==> src/rtl/clock_sync_multi_if.sv <==
// Bus-side signals of clock_sync_multi: the async MCCLK and strobe pins with their
// per-channel configuration, and the SYSCLK-domain results handed to the bus state machine.
interface clock_sync_multi_if #(
    parameter int NUM_IN   = 4,
    parameter int DELAY_W  = 5,
    parameter int PERIOD_W = 6
);
    logic                      MCCLK;
    logic [NUM_IN-1:0]         IN;
    logic [NUM_IN*DELAY_W-1:0] DELAY;
    logic [NUM_IN*2-1:0]       MODE;
    logic                      MCCLK_FALLING;
    logic                      MCCLK_RISING;
    logic [PERIOD_W-1:0]       MC_PHASE;
    logic [PERIOD_W-1:0]       MC_PERIOD;
    logic                      PERIOD_VALID;
    logic [NUM_IN-1:0]         LEVEL;
    logic [NUM_IN-1:0]         EVENT;

    modport master (
        output MCCLK, IN, DELAY, MODE,
        input  MCCLK_FALLING, MCCLK_RISING, MC_PHASE, MC_PERIOD, PERIOD_VALID, LEVEL, EVENT
    );

    modport slave (
        input  MCCLK, IN, DELAY, MODE,
        output MCCLK_FALLING, MCCLK_RISING, MC_PHASE, MC_PERIOD, PERIOD_VALID, LEVEL, EVENT
    );
endinterface

==> src/rtl/clock_sync_multi.sv <==
// Brings MCCLK and NUM_IN active-low bus strobes into the SYSCLK domain (falling-edge logic),
// measures the MCCLK period/phase and delays each strobe through a programmable tap.
module clock_sync_multi #(
    parameter int SYNC_STAGES = 2,
    parameter int NUM_IN      = 4,
    parameter int DEPTH       = 32,
    parameter int DELAY_W     = 5,
    parameter int PERIOD_W    = 6
) (
    input  logic              SYSCLK,
    input  logic              nRESET,
    clock_sync_multi_if.slave bus
);
    localparam logic [PERIOD_W-1:0] PHASE_MAX = '1;
    localparam logic [DELAY_W-1:0]  TAP_MAX   = DELAY_W'(DEPTH - 1);

    // MCCLK chain carries one extra history stage beyond the synchroniser for edge detection
    logic [SYNC_STAGES:0]   mc_sync_q, mc_sync_d;
    logic                   mc_fall_q, mc_fall_d;
    logic                   mc_rise_q, mc_rise_d;
    logic [PERIOD_W-1:0]    phase_q, phase_d;
    logic [PERIOD_W-1:0]    period_q, period_d;
    logic [PERIOD_W:0]      period_sum;
    logic                   valid_q, valid_d;
    logic                   seen_q, seen_d;

    logic [SYNC_STAGES-1:0] in_sync_q [NUM_IN];
    logic [SYNC_STAGES-1:0] in_sync_d [NUM_IN];
    logic [DEPTH-2:0]       dl_q      [NUM_IN];
    logic [DEPTH-2:0]       dl_d      [NUM_IN];
    logic [DELAY_W-1:0]     dsel_q    [NUM_IN];
    logic [DELAY_W-1:0]     dsel_d    [NUM_IN];
    logic [NUM_IN-1:0]      level_q, level_d;
    logic [NUM_IN-1:0]      event_q, event_d;

    logic [DELAY_W-1:0]     dly_raw   [NUM_IN];
    logic                   tap_val   [NUM_IN];

    for (genvar c = 0; c < NUM_IN; c++) begin : g_tap
        logic [DEPTH-1:0]   line;
        logic [DELAY_W-1:0] sel;
        assign dly_raw[c] = bus.DELAY[c*DELAY_W +: DELAY_W];
        assign sel        = (32'(dly_raw[c]) >= 32'(DEPTH)) ? TAP_MAX : dly_raw[c];
        // Tap 0 is the synchroniser output, tap k is k cycles behind it
        assign line       = {dl_q[c], in_sync_q[c][SYNC_STAGES-1]};
        assign tap_val[c] = line[sel];
    end

    always_comb begin
        mc_sync_d  = {mc_sync_q[SYNC_STAGES-1:0], bus.MCCLK};
        mc_fall_d  =  mc_sync_q[SYNC_STAGES] & ~mc_sync_q[SYNC_STAGES-1];
        mc_rise_d  = ~mc_sync_q[SYNC_STAGES] &  mc_sync_q[SYNC_STAGES-1];
        period_sum = {1'b0, phase_q} + (PERIOD_W+1)'(1);
        phase_d    = phase_q;
        period_d   = period_q;
        valid_d    = valid_q;
        seen_d     = seen_q;
        if (mc_fall_d) begin
            phase_d = '0;
            if (seen_q) begin
                period_d = period_sum[PERIOD_W] ? PHASE_MAX : period_sum[PERIOD_W-1:0];
            end
            valid_d = seen_q && (phase_q != PHASE_MAX);
            seen_d  = 1'b1;
        end else begin
            if (phase_q != PHASE_MAX) begin
                phase_d = phase_q + PERIOD_W'(1);
            end
            // A stalled MCCLK invalidates the measurement as soon as the phase saturates
            if (phase_d == PHASE_MAX) begin
                valid_d = 1'b0;
            end
        end
    end

    always_comb begin
        in_sync_d = in_sync_q;
        dl_d      = dl_q;
        dsel_d    = dsel_q;
        level_d   = level_q;
        event_d   = '0;
        for (int c = 0; c < NUM_IN; c++) begin
            in_sync_d[c] = {in_sync_q[c][SYNC_STAGES-2:0], bus.IN[c]};
            dl_d[c]      = {dl_q[c][DEPTH-3:0], in_sync_q[c][SYNC_STAGES-1]};
            dsel_d[c]    = dly_raw[c];
            level_d[c]   = tap_val[c];
            // A tap switch reloads LEVEL silently; only real edges on a stable tap raise EVENT
            if (dly_raw[c] == dsel_q[c]) begin
                event_d[c] = (level_q[c] & ~level_d[c] & bus.MODE[2*c]) |
                             (~level_q[c] & level_d[c] & bus.MODE[2*c+1]);
            end
        end
    end

    always_ff @(negedge SYSCLK or negedge nRESET) begin
        if (!nRESET) begin
            mc_sync_q <= '0;
            mc_fall_q <= 1'b0;
            mc_rise_q <= 1'b0;
            phase_q   <= '0;
            period_q  <= '0;
            valid_q   <= 1'b0;
            seen_q    <= 1'b0;
            in_sync_q <= '{default: '1};
            dl_q      <= '{default: '1};
            dsel_q    <= '{default: '0};
            level_q   <= '1;
            event_q   <= '0;
        end else begin
            mc_sync_q <= mc_sync_d;
            mc_fall_q <= mc_fall_d;
            mc_rise_q <= mc_rise_d;
            phase_q   <= phase_d;
            period_q  <= period_d;
            valid_q   <= valid_d;
            seen_q    <= seen_d;
            in_sync_q <= in_sync_d;
            dl_q      <= dl_d;
            dsel_q    <= dsel_d;
            level_q   <= level_d;
            event_q   <= event_d;
        end
    end

    assign bus.MCCLK_FALLING = mc_fall_q;
    assign bus.MCCLK_RISING  = mc_rise_q;
    assign bus.MC_PHASE      = phase_q;
    assign bus.MC_PERIOD     = period_q;
    assign bus.PERIOD_VALID  = valid_q;
    assign bus.LEVEL         = level_q;
    assign bus.EVENT         = event_q;
endmodule

==> src/flat_wrapper.sv <==
// flat-port wrapper written by rule: the top's interface ports become plain ports
module clock_sync_multi_flat 
#(
    parameter int SYNC_STAGES = 2,
    parameter int NUM_IN      = 4,
    parameter int DEPTH       = 32,
    parameter int DELAY_W     = 5,
    parameter int PERIOD_W    = 6
)
  (SYSCLK, nRESET, bus_MCCLK, bus_IN, bus_DELAY, bus_MODE, bus_MCCLK_FALLING, bus_MCCLK_RISING, bus_MC_PHASE, bus_MC_PERIOD, bus_PERIOD_VALID, bus_LEVEL, bus_EVENT);
  clock_sync_multi_if #(.NUM_IN(NUM_IN), .DELAY_W(DELAY_W), .PERIOD_W(PERIOD_W)) bus_i ();
  input  logic SYSCLK;
  input  logic nRESET;
  input wire logic [$bits(bus_i.MCCLK)-1:0] bus_MCCLK;
  input wire logic [$bits(bus_i.IN)-1:0] bus_IN;
  input wire logic [$bits(bus_i.DELAY)-1:0] bus_DELAY;
  input wire logic [$bits(bus_i.MODE)-1:0] bus_MODE;
  output wire logic [$bits(bus_i.MCCLK_FALLING)-1:0] bus_MCCLK_FALLING;
  output wire logic [$bits(bus_i.MCCLK_RISING)-1:0] bus_MCCLK_RISING;
  output wire logic [$bits(bus_i.MC_PHASE)-1:0] bus_MC_PHASE;
  output wire logic [$bits(bus_i.MC_PERIOD)-1:0] bus_MC_PERIOD;
  output wire logic [$bits(bus_i.PERIOD_VALID)-1:0] bus_PERIOD_VALID;
  output wire logic [$bits(bus_i.LEVEL)-1:0] bus_LEVEL;
  output wire logic [$bits(bus_i.EVENT)-1:0] bus_EVENT;
  assign bus_i.MCCLK = bus_MCCLK;
  assign bus_i.IN = bus_IN;
  assign bus_i.DELAY = bus_DELAY;
  assign bus_i.MODE = bus_MODE;
  assign bus_MCCLK_FALLING = bus_i.MCCLK_FALLING;
  assign bus_MCCLK_RISING = bus_i.MCCLK_RISING;
  assign bus_MC_PHASE = bus_i.MC_PHASE;
  assign bus_MC_PERIOD = bus_i.MC_PERIOD;
  assign bus_PERIOD_VALID = bus_i.PERIOD_VALID;
  assign bus_LEVEL = bus_i.LEVEL;
  assign bus_EVENT = bus_i.EVENT;
  clock_sync_multi #(.SYNC_STAGES(SYNC_STAGES), .NUM_IN(NUM_IN), .DEPTH(DEPTH), .DELAY_W(DELAY_W), .PERIOD_W(PERIOD_W)) u_core (.SYSCLK(SYSCLK), .nRESET(nRESET), .bus(bus_i));
endmodule
==> config.mk <==
export PLATFORM = asap7
export DESIGN_NAME = clock_sync_multi_flat
export DESIGN_NICKNAME = d
export VERILOG_FILES = /design/src/rtl/clock_sync_multi_if.sv /design/src/rtl/clock_sync_multi.sv /design/src/flat_wrapper.sv
export SDC_FILE = /design/constraint.sdc
export NUM_CORES = 1
export LEC_CHECK = 0
export ABC_AREA = 1
export BUFFER_PORTS_ARGS = -buffer_cell BUFx2_ASAP7_75t_R
export CAP_MARGIN = 20
export CORE_MARGIN = 1.2
export CORE_UTILIZATION = 58
export CORNER = BC
export CTS_BUF_LIST = BUFx4_ASAP7_75t_R
export CTS_CLUSTER_DIAMETER = 15
export CTS_CLUSTER_SIZE = 16
export DETAILED_ROUTE_END_ITERATION = 7
export GPL_TIMING_DRIVEN = 0
export PLACE_DENSITY_LB_ADDON = 0.05
export SYNTH_ARGS = -nofsm -noshare
export SYNTH_HDL_FRONTEND = slang
export SYNTH_SLANG_ARGS = --single-unit
==> constraint.sdc <==
# times in ps, capacitances in fF
create_clock -name SYSCLK -period 210 [get_ports SYSCLK]
set_input_delay 42 -clock SYSCLK [delete_from_list [all_inputs] [get_ports SYSCLK]]
set_output_delay 42 -clock SYSCLK [all_outputs]
set_load 0.5 [all_outputs]
==> results of run 1 <==
-- registers in the layout, summed over array words and instances (netlist names), 3 cells and up --
signal                count
u_core.in_sync_d          4
u_core.bus.MC_PERIOD      6
u_core.bus.LEVEL          4
u_core.bus.MC_PHASE       6
u_core.dl_d             124
u_core.bus.EVENT          4
u_core.dl_q               4
u_core.dsel_q            20
u_core.mc_sync_q          3
-- kinds of logic (layout without fill, tap and decap cells) --
kind of cell    count (synthesis)  after routing  share of synthesized area
simple gates                  178            178                      0.138
xor+xnor                       18             18                     0.0251
compound gates                143            143                      0.146
flops                         179            179                      0.589
other cells                     1            179                   0.000380
buf+inv                       199            523                      0.101
-- repair_timing --
| action | in CTS | in global routing |
|---|---|---|
| cloned | 4 | 0 |
| gates resized for setup | 78 | 17 |
| setup buffers | 36 | 20 |
| setup endpoints to repair | 31 | 39 |
| pin swaps | 49 | 49 |
-- layout make-up --
| cell class | count | share of cell area |
|---|---|---|
| sequential | 179 | 0.450 |
| multi-input combinational | 339 | 0.244 |
| timing repair buffer | 119 | 0.0833 |
| clock inverter | 194 | 0.0664 |
| inverter | 176 | 0.0551 |
| tie | 179 | 0.0520 |
| tap | 102 | 0.0197 |
| buffer | 17 | 0.0176 |
| clock buffer | 17 | 0.0115 |
-- metal layers --
metal | vias to the layer above | part of all wire | global-route usage
M1 | 2930 | - | -
M2 | 4046 | 0.33 | 0.178
M3 | 425 | 0.53 | 0.181
M4 | 100 | 0.10 | 0.0464
M5 | 0 | 0.038 | 0.0357
M6 | 0 | 0 | 0
M7 | - | 0 | 0
-- worst max path at each step --
| stage | startpoint | slack, ps | endpoint | cells after the start |
|---|---|---|---|---|
| after floorplan | bus_DELAY[5] | -67 | u_core.bus.EVENT[1] | 11 |
| after global placement | nRESET | -324 | u_core.dl_d[43] | 1 |
| after detailed placement | bus_DELAY[0] | -97 | u_core.bus.EVENT[0] | 12 |
| after CTS | u_core.bus.LEVEL[3] | -77 | bus_LEVEL[3] | 2 |
| after global routing | u_core.bus.MC_PHASE[5] | -81 | bus_MC_PHASE[5] | 2 |
| final | u_core.bus.LEVEL[3] | -74 | bus_LEVEL[3] | 2 |
-- placed cells by master (no fill, tap or decap), drive strengths merged --
cell type	instances
AND2	6
AND3	2
AND5	4
AO21	6
AOI21	45
AOI211	4
AOI22	2
BUF	153
CKINVDC	4
DFFASRHQN	179
INV	366
NAND2	24
NAND3	1
NOR2	137
OA21	1
OA22	2
OAI21	83
OR2	4
TIEHI	179
XNOR2	1
XOR2	17
-- power groups by stage --
stage | clock network, mW | logic [mW] | registers [mW]
after global placement | 0.256 | 0.434 | 1.19
final | 1.30 | 0.565 | 1.16
after detailed placement | 0.256 | 0.445 | 1.18
after CTS | 1.31 | 0.539 | 1.16
after floorplan | 0.256 | 0.329 | 1.18
after global routing | 1.42 | 0.595 | 1.17
==> results.sh, run 1 <==
export IMPL_wl_m2_um=623
export IMPL_hpwl_um=1220
export IMPL_yosys_top_cells_count="179 x DFFASRHQNx1, 167 x INVx1, 137 x NOR2x1, 83 x OAI21x1, 45 x AOI21x1"
export IMPL_first_global_vias=7807
export IMPL_grt_use_total=0.0894
export IMPL_rsz0062_at_grt="yes"
export IMPL_slew_viol_final=0
export IMPL_cap_violations=0
export IMPL_syn_area_um2=115
export IMPL_internal_power_mw=1.81
export IMPL_overflow=0
export IMPL_fin_cells=1322
export IMPL_min_from="u_core.in_sync_d[3]"
export IMPL_start_util=0.596
export IMPL_synth_most_common_cell="DFFASRHQNx1"
export IMPL_hold_viol=0
export IMPL_clock_sinks=179
export IMPL_power_frac_comb=0.186
export IMPL_rr_worst_depth=10
export IMPL_slowest_delay_ps=43
export IMPL_timing_rr_end="u_core.bus.PERIOD_VALID"
export IMPL_critical_path_arrival_ps=242
export IMPL_wl_m4_um=187
export IMPL_p_total_mw=3.03
export IMPL_finalSetupTns_ps=-1618
export IMPL_place_congestion=0.541
export IMPL_area_growth_syn_to_layout_pct=30.8
export IMPL_drtPass1Iterations=4
export IMPL_cts_hold_buf=0
export IMPL_io_pins=58
export IMPL_fin_nets=1242
export IMPL_timing_rr_start="u_core.bus.MC_PHASE[0]"
export IMPL_io_buffers=57
export IMPL_dpl_cell_area_um2=131
export IMPL_drive_above_1_share=0.194
export IMPL_path_cells="INVx1, BUFx3"
export IMPL_tritoncts="done"
export IMPL_p_clk_frac=0.429
export IMPL_htreeDepth=4
export IMPL_r2r_slack_ps=3
export IMPL_synthFlopType="DFFASRHQNx1"
export IMPL_ys_seq_area_frac=0.589
export IMPL_ys_seq_elements=179
export IMPL_setup_violations_final=32
export IMPL_p_sw_frac=0.403
export IMPL_rows=51
export IMPL_min_path_cells=1
export IMPL_fp_dieW_um=16.5
export IMPL_cp_max_fo=2
export IMPL_m3WireLength_um=981
export IMPL_synth_async_sr_flop_share=1.00
export IMPL_dieArea_um2=272
export IMPL_yosysWarnings=1
export IMPL_yosysTopAreaCell="DFFASRHQNx1"
export IMPL_postLayoutCoreUtil=0.779
export IMPL_wl_per_cell_um=1.41
export IMPL_crit_required_ps=168
export IMPL_drtIter0Drc=97
export IMPL_seq_power_share=0.384
export IMPL_finalWorstSetupSlack_ps=-73.6
export IMPL_synth_area_leaders="DFFASRHQNx1 59%, NOR2x1 10%, OAI21x1 8.4%"
export IMPL_dp_slack_ps=-96.9
export IMPL_drt_total_wl_um=1860
export IMPL_worst_setup_path_end_kind="output pin"
export IMPL_switchingPower_mw=1.22
export IMPL_vias=7501
export IMPL_tightestPinTransition_ps=150
export IMPL_fin_skew_ps=6.80
export IMPL_vias_per_cell=5.67
export IMPL_crit_buf_inv=2
export IMPL_stdcell_area_um2=151
export IMPL_worst_hold_slack_ps=26.7
export IMPL_critPathTopFamily="flip-flops"
export IMPL_cts_buffers=17
export IMPL_fillers=988
export IMPL_hold_class="flop to flop"
export IMPL_seqCellArea_um2=67.9
export IMPL_root_buffer="BUFx4"
export IMPL_synthDistinctLibCells=29
export IMPL_violations="setup timing"
export IMPL_insertion_delay_ps=69
export IMPL_relSlewSlack=0.530
export IMPL_startpoint_type="flop"
export IMPL_ir_worst_vdd_mv=6.19
export IMPL_power_density_nw_per_um2=20100
export IMPL_grt_max_degree=75
export IMPL_status="finished, violations left"
export IMPL_multi_input_area_um2=36.8
export IMPL_holdPathEnd="u_core.dl_d[31]"
export IMPL_core_um2=193
export IMPL_synth_avg_cell_area_um2=0.160
export IMPL_netlist_instances=718
export IMPL_clockBufferDepth=2
export IMPL_critPathKind="flop to output pin"
export IMPL_path_clk_slew_ps=10
export IMPL_critPathSlowestCell="DFFASRHQNx1"
export IMPL_synth_top_area_frac=0.589
export IMPL_antenna_left=0
export IMPL_grt_pass1_wl_um=3240
export IMPL_placed_cells=1057
export IMPL_p_leak_nw=65.2
export IMPL_die_h_um=16.5
export IMPL_drc=0
export IMPL_antennaDiodeCount=0
Note: power is estimated with default switching activity, not from simulation.
==> inputs of run 2 (changes only) <==
--- a/config.mk
+++ b/config.mk
@@ -6,7 +6,6 @@
 export NUM_CORES = 1
 export LEC_CHECK = 0
 export ABC_AREA = 1
-export BUFFER_PORTS_ARGS = -buffer_cell BUFx2_ASAP7_75t_R
 export CAP_MARGIN = 20
 export CORE_MARGIN = 1.2
 export CORE_UTILIZATION = 58
@@ -15,8 +14,10 @@
 export CTS_CLUSTER_DIAMETER = 15
 export CTS_CLUSTER_SIZE = 16
 export DETAILED_ROUTE_END_ITERATION = 7
+export DONT_BUFFER_PORTS = 1
 export GPL_TIMING_DRIVEN = 0
 export PLACE_DENSITY_LB_ADDON = 0.05
+export SLEW_MARGIN = 15
 export SYNTH_ARGS = -nofsm -noshare
 export SYNTH_HDL_FRONTEND = slang
 export SYNTH_SLANG_ARGS = --single-unit
==> run 2 against run 1 <==
- the run ends with slew limit, setup timing unresolved
- cell count fell by 5.5%
- sequential power barely moved
- register-to-register slack barely moved
==> results.sh, run 2 (synthesis results as in run 1) <==
export IMPL_clock_sinks=179
export IMPL_drive_above_1_share=0.127
export IMPL_finalWorstSetupSlack_ps=-80.6
export IMPL_first_global_vias=7590
export IMPL_worst_hold_slack_ps=27.2
export IMPL_vias_per_cell=5.75
export IMPL_dpl_cell_area_um2=126
export IMPL_tritoncts="done"
export IMPL_clockBufferDepth=2
export IMPL_critical_path_arrival_ps=200
export IMPL_core_um2=193
export IMPL_relSlewSlack=-0.568
export IMPL_hpwl_um=1180
export IMPL_ir_worst_vdd_mv=6.78
export IMPL_drc=0
export IMPL_min_path_cells=1
export IMPL_r2r_slack_ps=4
export IMPL_overflow=0
export IMPL_root_buffer="BUFx4"
export IMPL_cts_buffers=17
export IMPL_start_util=0.596
export IMPL_dieArea_um2=272
export IMPL_antenna_left=0
export IMPL_crit_required_ps=120
export IMPL_fp_dieW_um=16.5
export IMPL_stdcell_area_um2=144
export IMPL_drtIter0Drc=148
export IMPL_die_h_um=16.5
export IMPL_timing_rr_end="u_core.bus.PERIOD_VALID"
export IMPL_largest_register_ffs=124
export IMPL_timing_rr_start="u_core.bus.MC_PHASE[0]"
export IMPL_grt_pass1_wl_um=3180
export IMPL_tightestPinTransition_ps=502
export IMPL_grt_use_total=0.0891
export IMPL_drtPass1Iterations=3
export IMPL_cp_max_fo=179
export IMPL_worst_setup_path_end_kind="asynchronous set/reset pin"
export IMPL_hold_class="flop to flop"
export IMPL_vias=7187
export IMPL_dp_slack_ps=-79.3
export IMPL_rr_worst_depth=10
export IMPL_antennaDiodeCount=0
export IMPL_status="finished, violations left"
export IMPL_final_cell_mix="343 x INVx1, 179 x DFFASRHQNx1, 179 x TIEHIx1"
export IMPL_critPathKind="input port to asynchronous set/reset pin"
export IMPL_grt_max_degree=180
export IMPL_final_common_cell="INVx1"
export IMPL_rows=51
export IMPL_startpoint_type="input port"
export IMPL_min_from="u_core.in_sync_d[3]"
export IMPL_violations="slew limit, setup timing"
export IMPL_fin_nets=1169
export IMPL_io_pins=58
export IMPL_holdPathEnd="u_core.dl_d[31]"
export IMPL_htreeDepth=4
export IMPL_area_growth_syn_to_layout_pct=25.4
export IMPL_fin_skew_ps=7.89
export IMPL_io_buffers=0
export IMPL_setup_violations_final=145
export IMPL_rsz0062_at_grt="yes"
export IMPL_hold_viol=0
export IMPL_p_leak_nw=59.3
export IMPL_slew_viol_final=146
export IMPL_power_density_nw_per_um2=20800
export IMPL_wl_per_cell_um=1.46
export IMPL_drt_total_wl_um=1830
export IMPL_path_clk_slew_ps=10
export IMPL_insertion_delay_ps=71
export IMPL_place_congestion=0.548
export IMPL_cap_violations=0
[run 2: cell types whose count changed in the layout (fill, tap and decap cells not counted), moves of 3 or more]
| cell | previous run | this run |
|---|---|---|
| INVx4 | 3 | 0 |
| INVx1 | 339 | 343 |
| NOR2x1 | 117 | 131 |
| BUFx3 | 71 | 34 |
| INVx3 | 5 | 1 |
| BUFx6f | 14 | 10 |
| NOR2x2 | 20 | 6 |
| INVx2 | 14 | 9 |
| BUFx2 | 33 | 6 |
[run 2: area by class of cell]
| type | instances | area [um^2] |
|---|---|---|
| clock inverters | 194 | 11.7 |
| inverters | 176 | 8.24 |
| flip-flops and latches | 179 | 67.9 |
| well taps | 102 | 2.97 |
| tie cells | 179 | 7.83 |
| plain buffers | 22 | 3.82 |
| fillers | 1000 | 48.9 |
| clock buffers | 17 | 1.74 |
| repair buffers | 41 | 4.32 |
| multi-input cells | 339 | 36.0 |
[run 2: worst max-delay path by stage]
| stage | start | to | slack (ps) | depth (start not counted) |
|---|---|---|---|---|
| after CTS | u_core.bus.MC_PHASE[5] | bus_MC_PHASE[5] | -69 | 1 |
| final | nRESET | u_core.dl_d[20] | -81 | 0 |
| after global routing | u_core.bus.MC_PHASE[5] | bus_MC_PHASE[5] | -74 | 1 |
| after floorplan | bus_DELAY[5] | u_core.bus.EVENT[1] | -67 | 11 |
| after detailed placement | bus_DELAY[5] | u_core.bus.EVENT[1] | -79 | 10 |
| after global placement | bus_DELAY[5] | u_core.bus.EVENT[1] | -78 | 11 |
[run 2: power breakdown]
group | internal (mW) | switching, mW
Combinational | 0.202 | 0.233
Sequential | 1.11 | 0.0590
Clock | 0.467 | 0.938
[run 2: through the flow]
stage	util	instances	setup TNS, ps	power, mW
floorplan	-	896	-490	1.76
detailed placement	0.652	998	-574	1.80
CTS	0.742	1241	-1394	2.99
global placement	0.652	998	-565	1.79
finish	0.747	1249	-6979	3.00
global route	0.747	1249	-1549	3.16
[run 2: what timing repair did]
| action | 4_1_cts | 5_1_grt |
|---|---|---|
| resized for setup | 19 | 4 |
| cloned | 4 | 0 |
| hold buffers | 0 | 0 |
| setup endpoints to repair | 29 | 27 |
| pin swaps | 26 | 10 |
| setup buffers | 29 | 8 |
[run 2: metal layers]
layer	wire length, um	global-route usage
M4	194	0.0508
M6	0	0
M5	86	0.0423
M7	0	0
M3	946	0.174
M2	601	0.175
==> inputs of run 3 (changes only) <==
--- a/config.mk
+++ b/config.mk
@@ -5,7 +5,6 @@
 export SDC_FILE = /design/constraint.sdc
 export NUM_CORES = 1
 export LEC_CHECK = 0
-export ABC_AREA = 1
 export CAP_MARGIN = 20
 export CORE_MARGIN = 1.2
 export CORE_UTILIZATION = 58
==> run 3 against run 2 <==
- the run ends with setup timing unresolved
- count of clock-buffer cells in the layout unchanged
- critical path depth rose by 1
- wire length down 5.9%
- flip-flop and latch count is the same
- sequential share of layout area increased by 4.2 points
- critical endpoint is now bus_MC_PHASE[5]
- design area fell by 8.3%
- power shrank 4.5%
- global-route usage fell by 0.18 points
- cell count down 7.8%
- combinational power fell by 14%
- via count is 5.5% lower
==> results.sh, run 3 <==
export IMPL_status="finished, violations left"
export IMPL_violations="setup timing"
export IMPL_fp_dieW_um=15.9
export IMPL_finalWorstSetupSlack_ps=-65.8
export IMPL_finalSetupTns_ps=-1401
export IMPL_synth_area_leaders="DFFASRHQNx1 64%, INVx1 7.0%, AO21x1 5.7%"
export IMPL_core_um2=178
export IMPL_first_global_vias=6979
export IMPL_top_usage_layer="M2"
export IMPL_stdcell_area_um2=133
export IMPL_hpwl_um=1120
export IMPL_synth_top_area_frac=0.641
export IMPL_crit_required_ps=168
export IMPL_cap_violations=0
export IMPL_worst_setup_path_end_kind="output pin"
export IMPL_ys_seq_elements=179
export IMPL_drt_total_wl_um=1720
export IMPL_critical_path_arrival_ps=234
export IMPL_antenna_left=0
export IMPL_tightestPinTransition_ps=184
export IMPL_drtPass1Iterations=4
export IMPL_io_buffers=0
export IMPL_syn_area_um2=106
export IMPL_ir_worst_vdd_mv=6.83
export IMPL_area_growth_syn_to_layout_pct=25.2
export IMPL_synthDistinctLibCells=25
export IMPL_tritoncts="done"
export IMPL_fin_skew_ps=6.53
export IMPL_dieArea_um2=253
export IMPL_relSlewSlack=0.426
export IMPL_critPathKind="flop to output pin"
export IMPL_critPathTopFamily="flip-flops"
export IMPL_grt_max_degree=180
export IMPL_root_buffer="BUFx4"
export IMPL_p_leak_nw=56.0
export IMPL_largest_register_ffs=124
export IMPL_hold_class="flop to flop"
export IMPL_ys_seq_area_frac=0.641
export IMPL_wl_per_cell_um=1.50
export IMPL_dpl_cell_area_um2=117
export IMPL_startpoint_type="flop"
export IMPL_rows=49
export IMPL_netlist_instances=646
export IMPL_grt_pass1_wl_um=2900
export IMPL_hold_viol=0
export IMPL_start_util=0.595
export IMPL_drc=0
export IMPL_slowest_delay_ps=49
export IMPL_insertion_delay_ps=70
export IMPL_crit_buf_inv=1
export IMPL_drive_above_1_share=0.160
export IMPL_grt_util_m2=0.177
export IMPL_vias_per_cell=5.90
export IMPL_slew_viol_final=0
export IMPL_yosysTopAreaCell="DFFASRHQNx1"
export IMPL_clock_sinks=179
export IMPL_synth_avg_cell_area_um2=0.164
export IMPL_io_pins=58
export IMPL_drtIter0Drc=161
export IMPL_antennaDiodeCount=0
export IMPL_grt_use_total=0.0873
export IMPL_setup_violations_final=31
export IMPL_yosys_top_cells_count="179 x DFFASRHQNx1, 169 x INVx1, 69 x AO21x1, 44 x NAND2x1, 44 x NOR2x1"
export IMPL_placed_cells=922
export IMPL_place_congestion=0.555
export IMPL_postLayoutCoreUtil=0.745
export IMPL_die_h_um=15.9
export IMPL_power_density_nw_per_um2=21700
export IMPL_final_common_cell="INVx1"
export IMPL_fin_nets=1075
export IMPL_rsz0062_at_grt="yes"
export IMPL_cp_max_fo=3
export IMPL_path_clk_slew_ps=10
export IMPL_synth_async_sr_flop_share=1.00
export IMPL_synth_most_common_cell="DFFASRHQNx1"
export IMPL_critPathSlowestCell="DFFASRHQNx1"
export IMPL_cts_buffers=17
export IMPL_synthFlopType="DFFASRHQNx1"
export IMPL_vias=6795
export IMPL_path_cells="INVx2"
export IMPL_yosysWarnings=1
export IMPL_final_cell_mix="344 x INVx1, 179 x DFFASRHQNx1, 179 x TIEHIx1"
export IMPL_use_m3=0.162
export IMPL_clockBufferDepth=2
export IMPL_htreeDepth=4
export IMPL_dp_slack_ps=-89.0
export IMPL_m4_usage=0.0559
export IMPL_fin_cells=1151
export IMPL_overflow=0
==> run 3: what timing repair did <==
item                                    CTS  global route
setup buffers                            10             3
endpoints found under the setup margin   30            51
pin swaps                                16             6
hold endpoints to repair                  0             0
gates cloned                              4             1
hold buffers                              0             0
gates resized for setup                  15             2
==> run 3: logic make-up after synthesis <==
group / Yosys count / synth area share
other: 1 / 0.000413
buffers and inverters: 185 / 0.0924
AND/OR/NAND/NOR: 138 / 0.118
flip-flops: 179 / 0.641
XOR/XNOR: 21 / 0.0321
AO/OA/AOI/OAI: 122 / 0.116
==> run 3: through the flow <==
| stage | total power, mW | hold slack, ps |
|---|---|---|
| after floorplan | 1.70 | 30.8 |
| after global placement | 1.73 | 31.2 |
| after detailed placement | 1.73 | 31.6 |
| after CTS | 2.84 | 27.6 |
| after global routing | 3.02 | 27.5 |
| final | 2.87 | 27.6 |
==> run 3: cell type report <==
type                    instances  area (um^2)
flip-flops and latches        179         67.9
fillers                       912         45.4
multi-input cells             281         28.3
clock inverters               194         11.1
tie cells                     179         7.83
inverters                     168         7.41
plain buffers                  16         3.03
well taps                      98         2.86
repair buffers                 19         2.39
clock buffers                  17         1.74
==> run 3: power breakdown <==
group / leakage, nW / total, mW / switching (mW) / internal (mW)
Combinational: 29.4 / 0.372 / 0.190 / 0.182
Clock: 5.47 / 1.35 / 0.898 / 0.448
Sequential: 21.2 / 1.15 / 0.0434 / 1.11
==> run 3: final timing paths <==
| check | from | end | slack (ps) | depth (start not counted) |
|---|---|---|---|---|
| setup / recovery | u_core.bus.MC_PHASE[5] | bus_MC_PHASE[5] | -66 | 1 |
| hold / removal | u_core.in_sync_d[7] | u_core.dl_d[93] | 28 | 1 |
| setup reg to reg | u_core.bus.MC_PHASE[0] | u_core.bus.MC_PERIOD[3] | 12 | 7 |
| hold reg to reg | u_core.in_sync_d[7] | u_core.dl_d[93] | 28 | 1 |
| max in group asynchronous | nRESET | u_core.dl_d[113] | 18 | 1 |
| min in group asynchronous | nRESET | u_core.dsel_q[7] | 62 | 0 |
==> run 3: routing by layer <==
layer | up-vias | routed length, um
M4 | 90 | 215
M3 | 452 | 862
M1 | 2583 | -
M2 | 3670 | 569
M7 | - | 0
M6 | 0 | 0
M5 | 0 | 73
==> run 3: worst register-to-register path, stage delays in order (launching register included) <==
cell and delay [ps]:
DFFASRHQNx1 43, BUFx3 19, OR3x1 25, OR2x2 23, NOR2x1 13, AND2x2 25, AO21x1 17, AO21x1 15
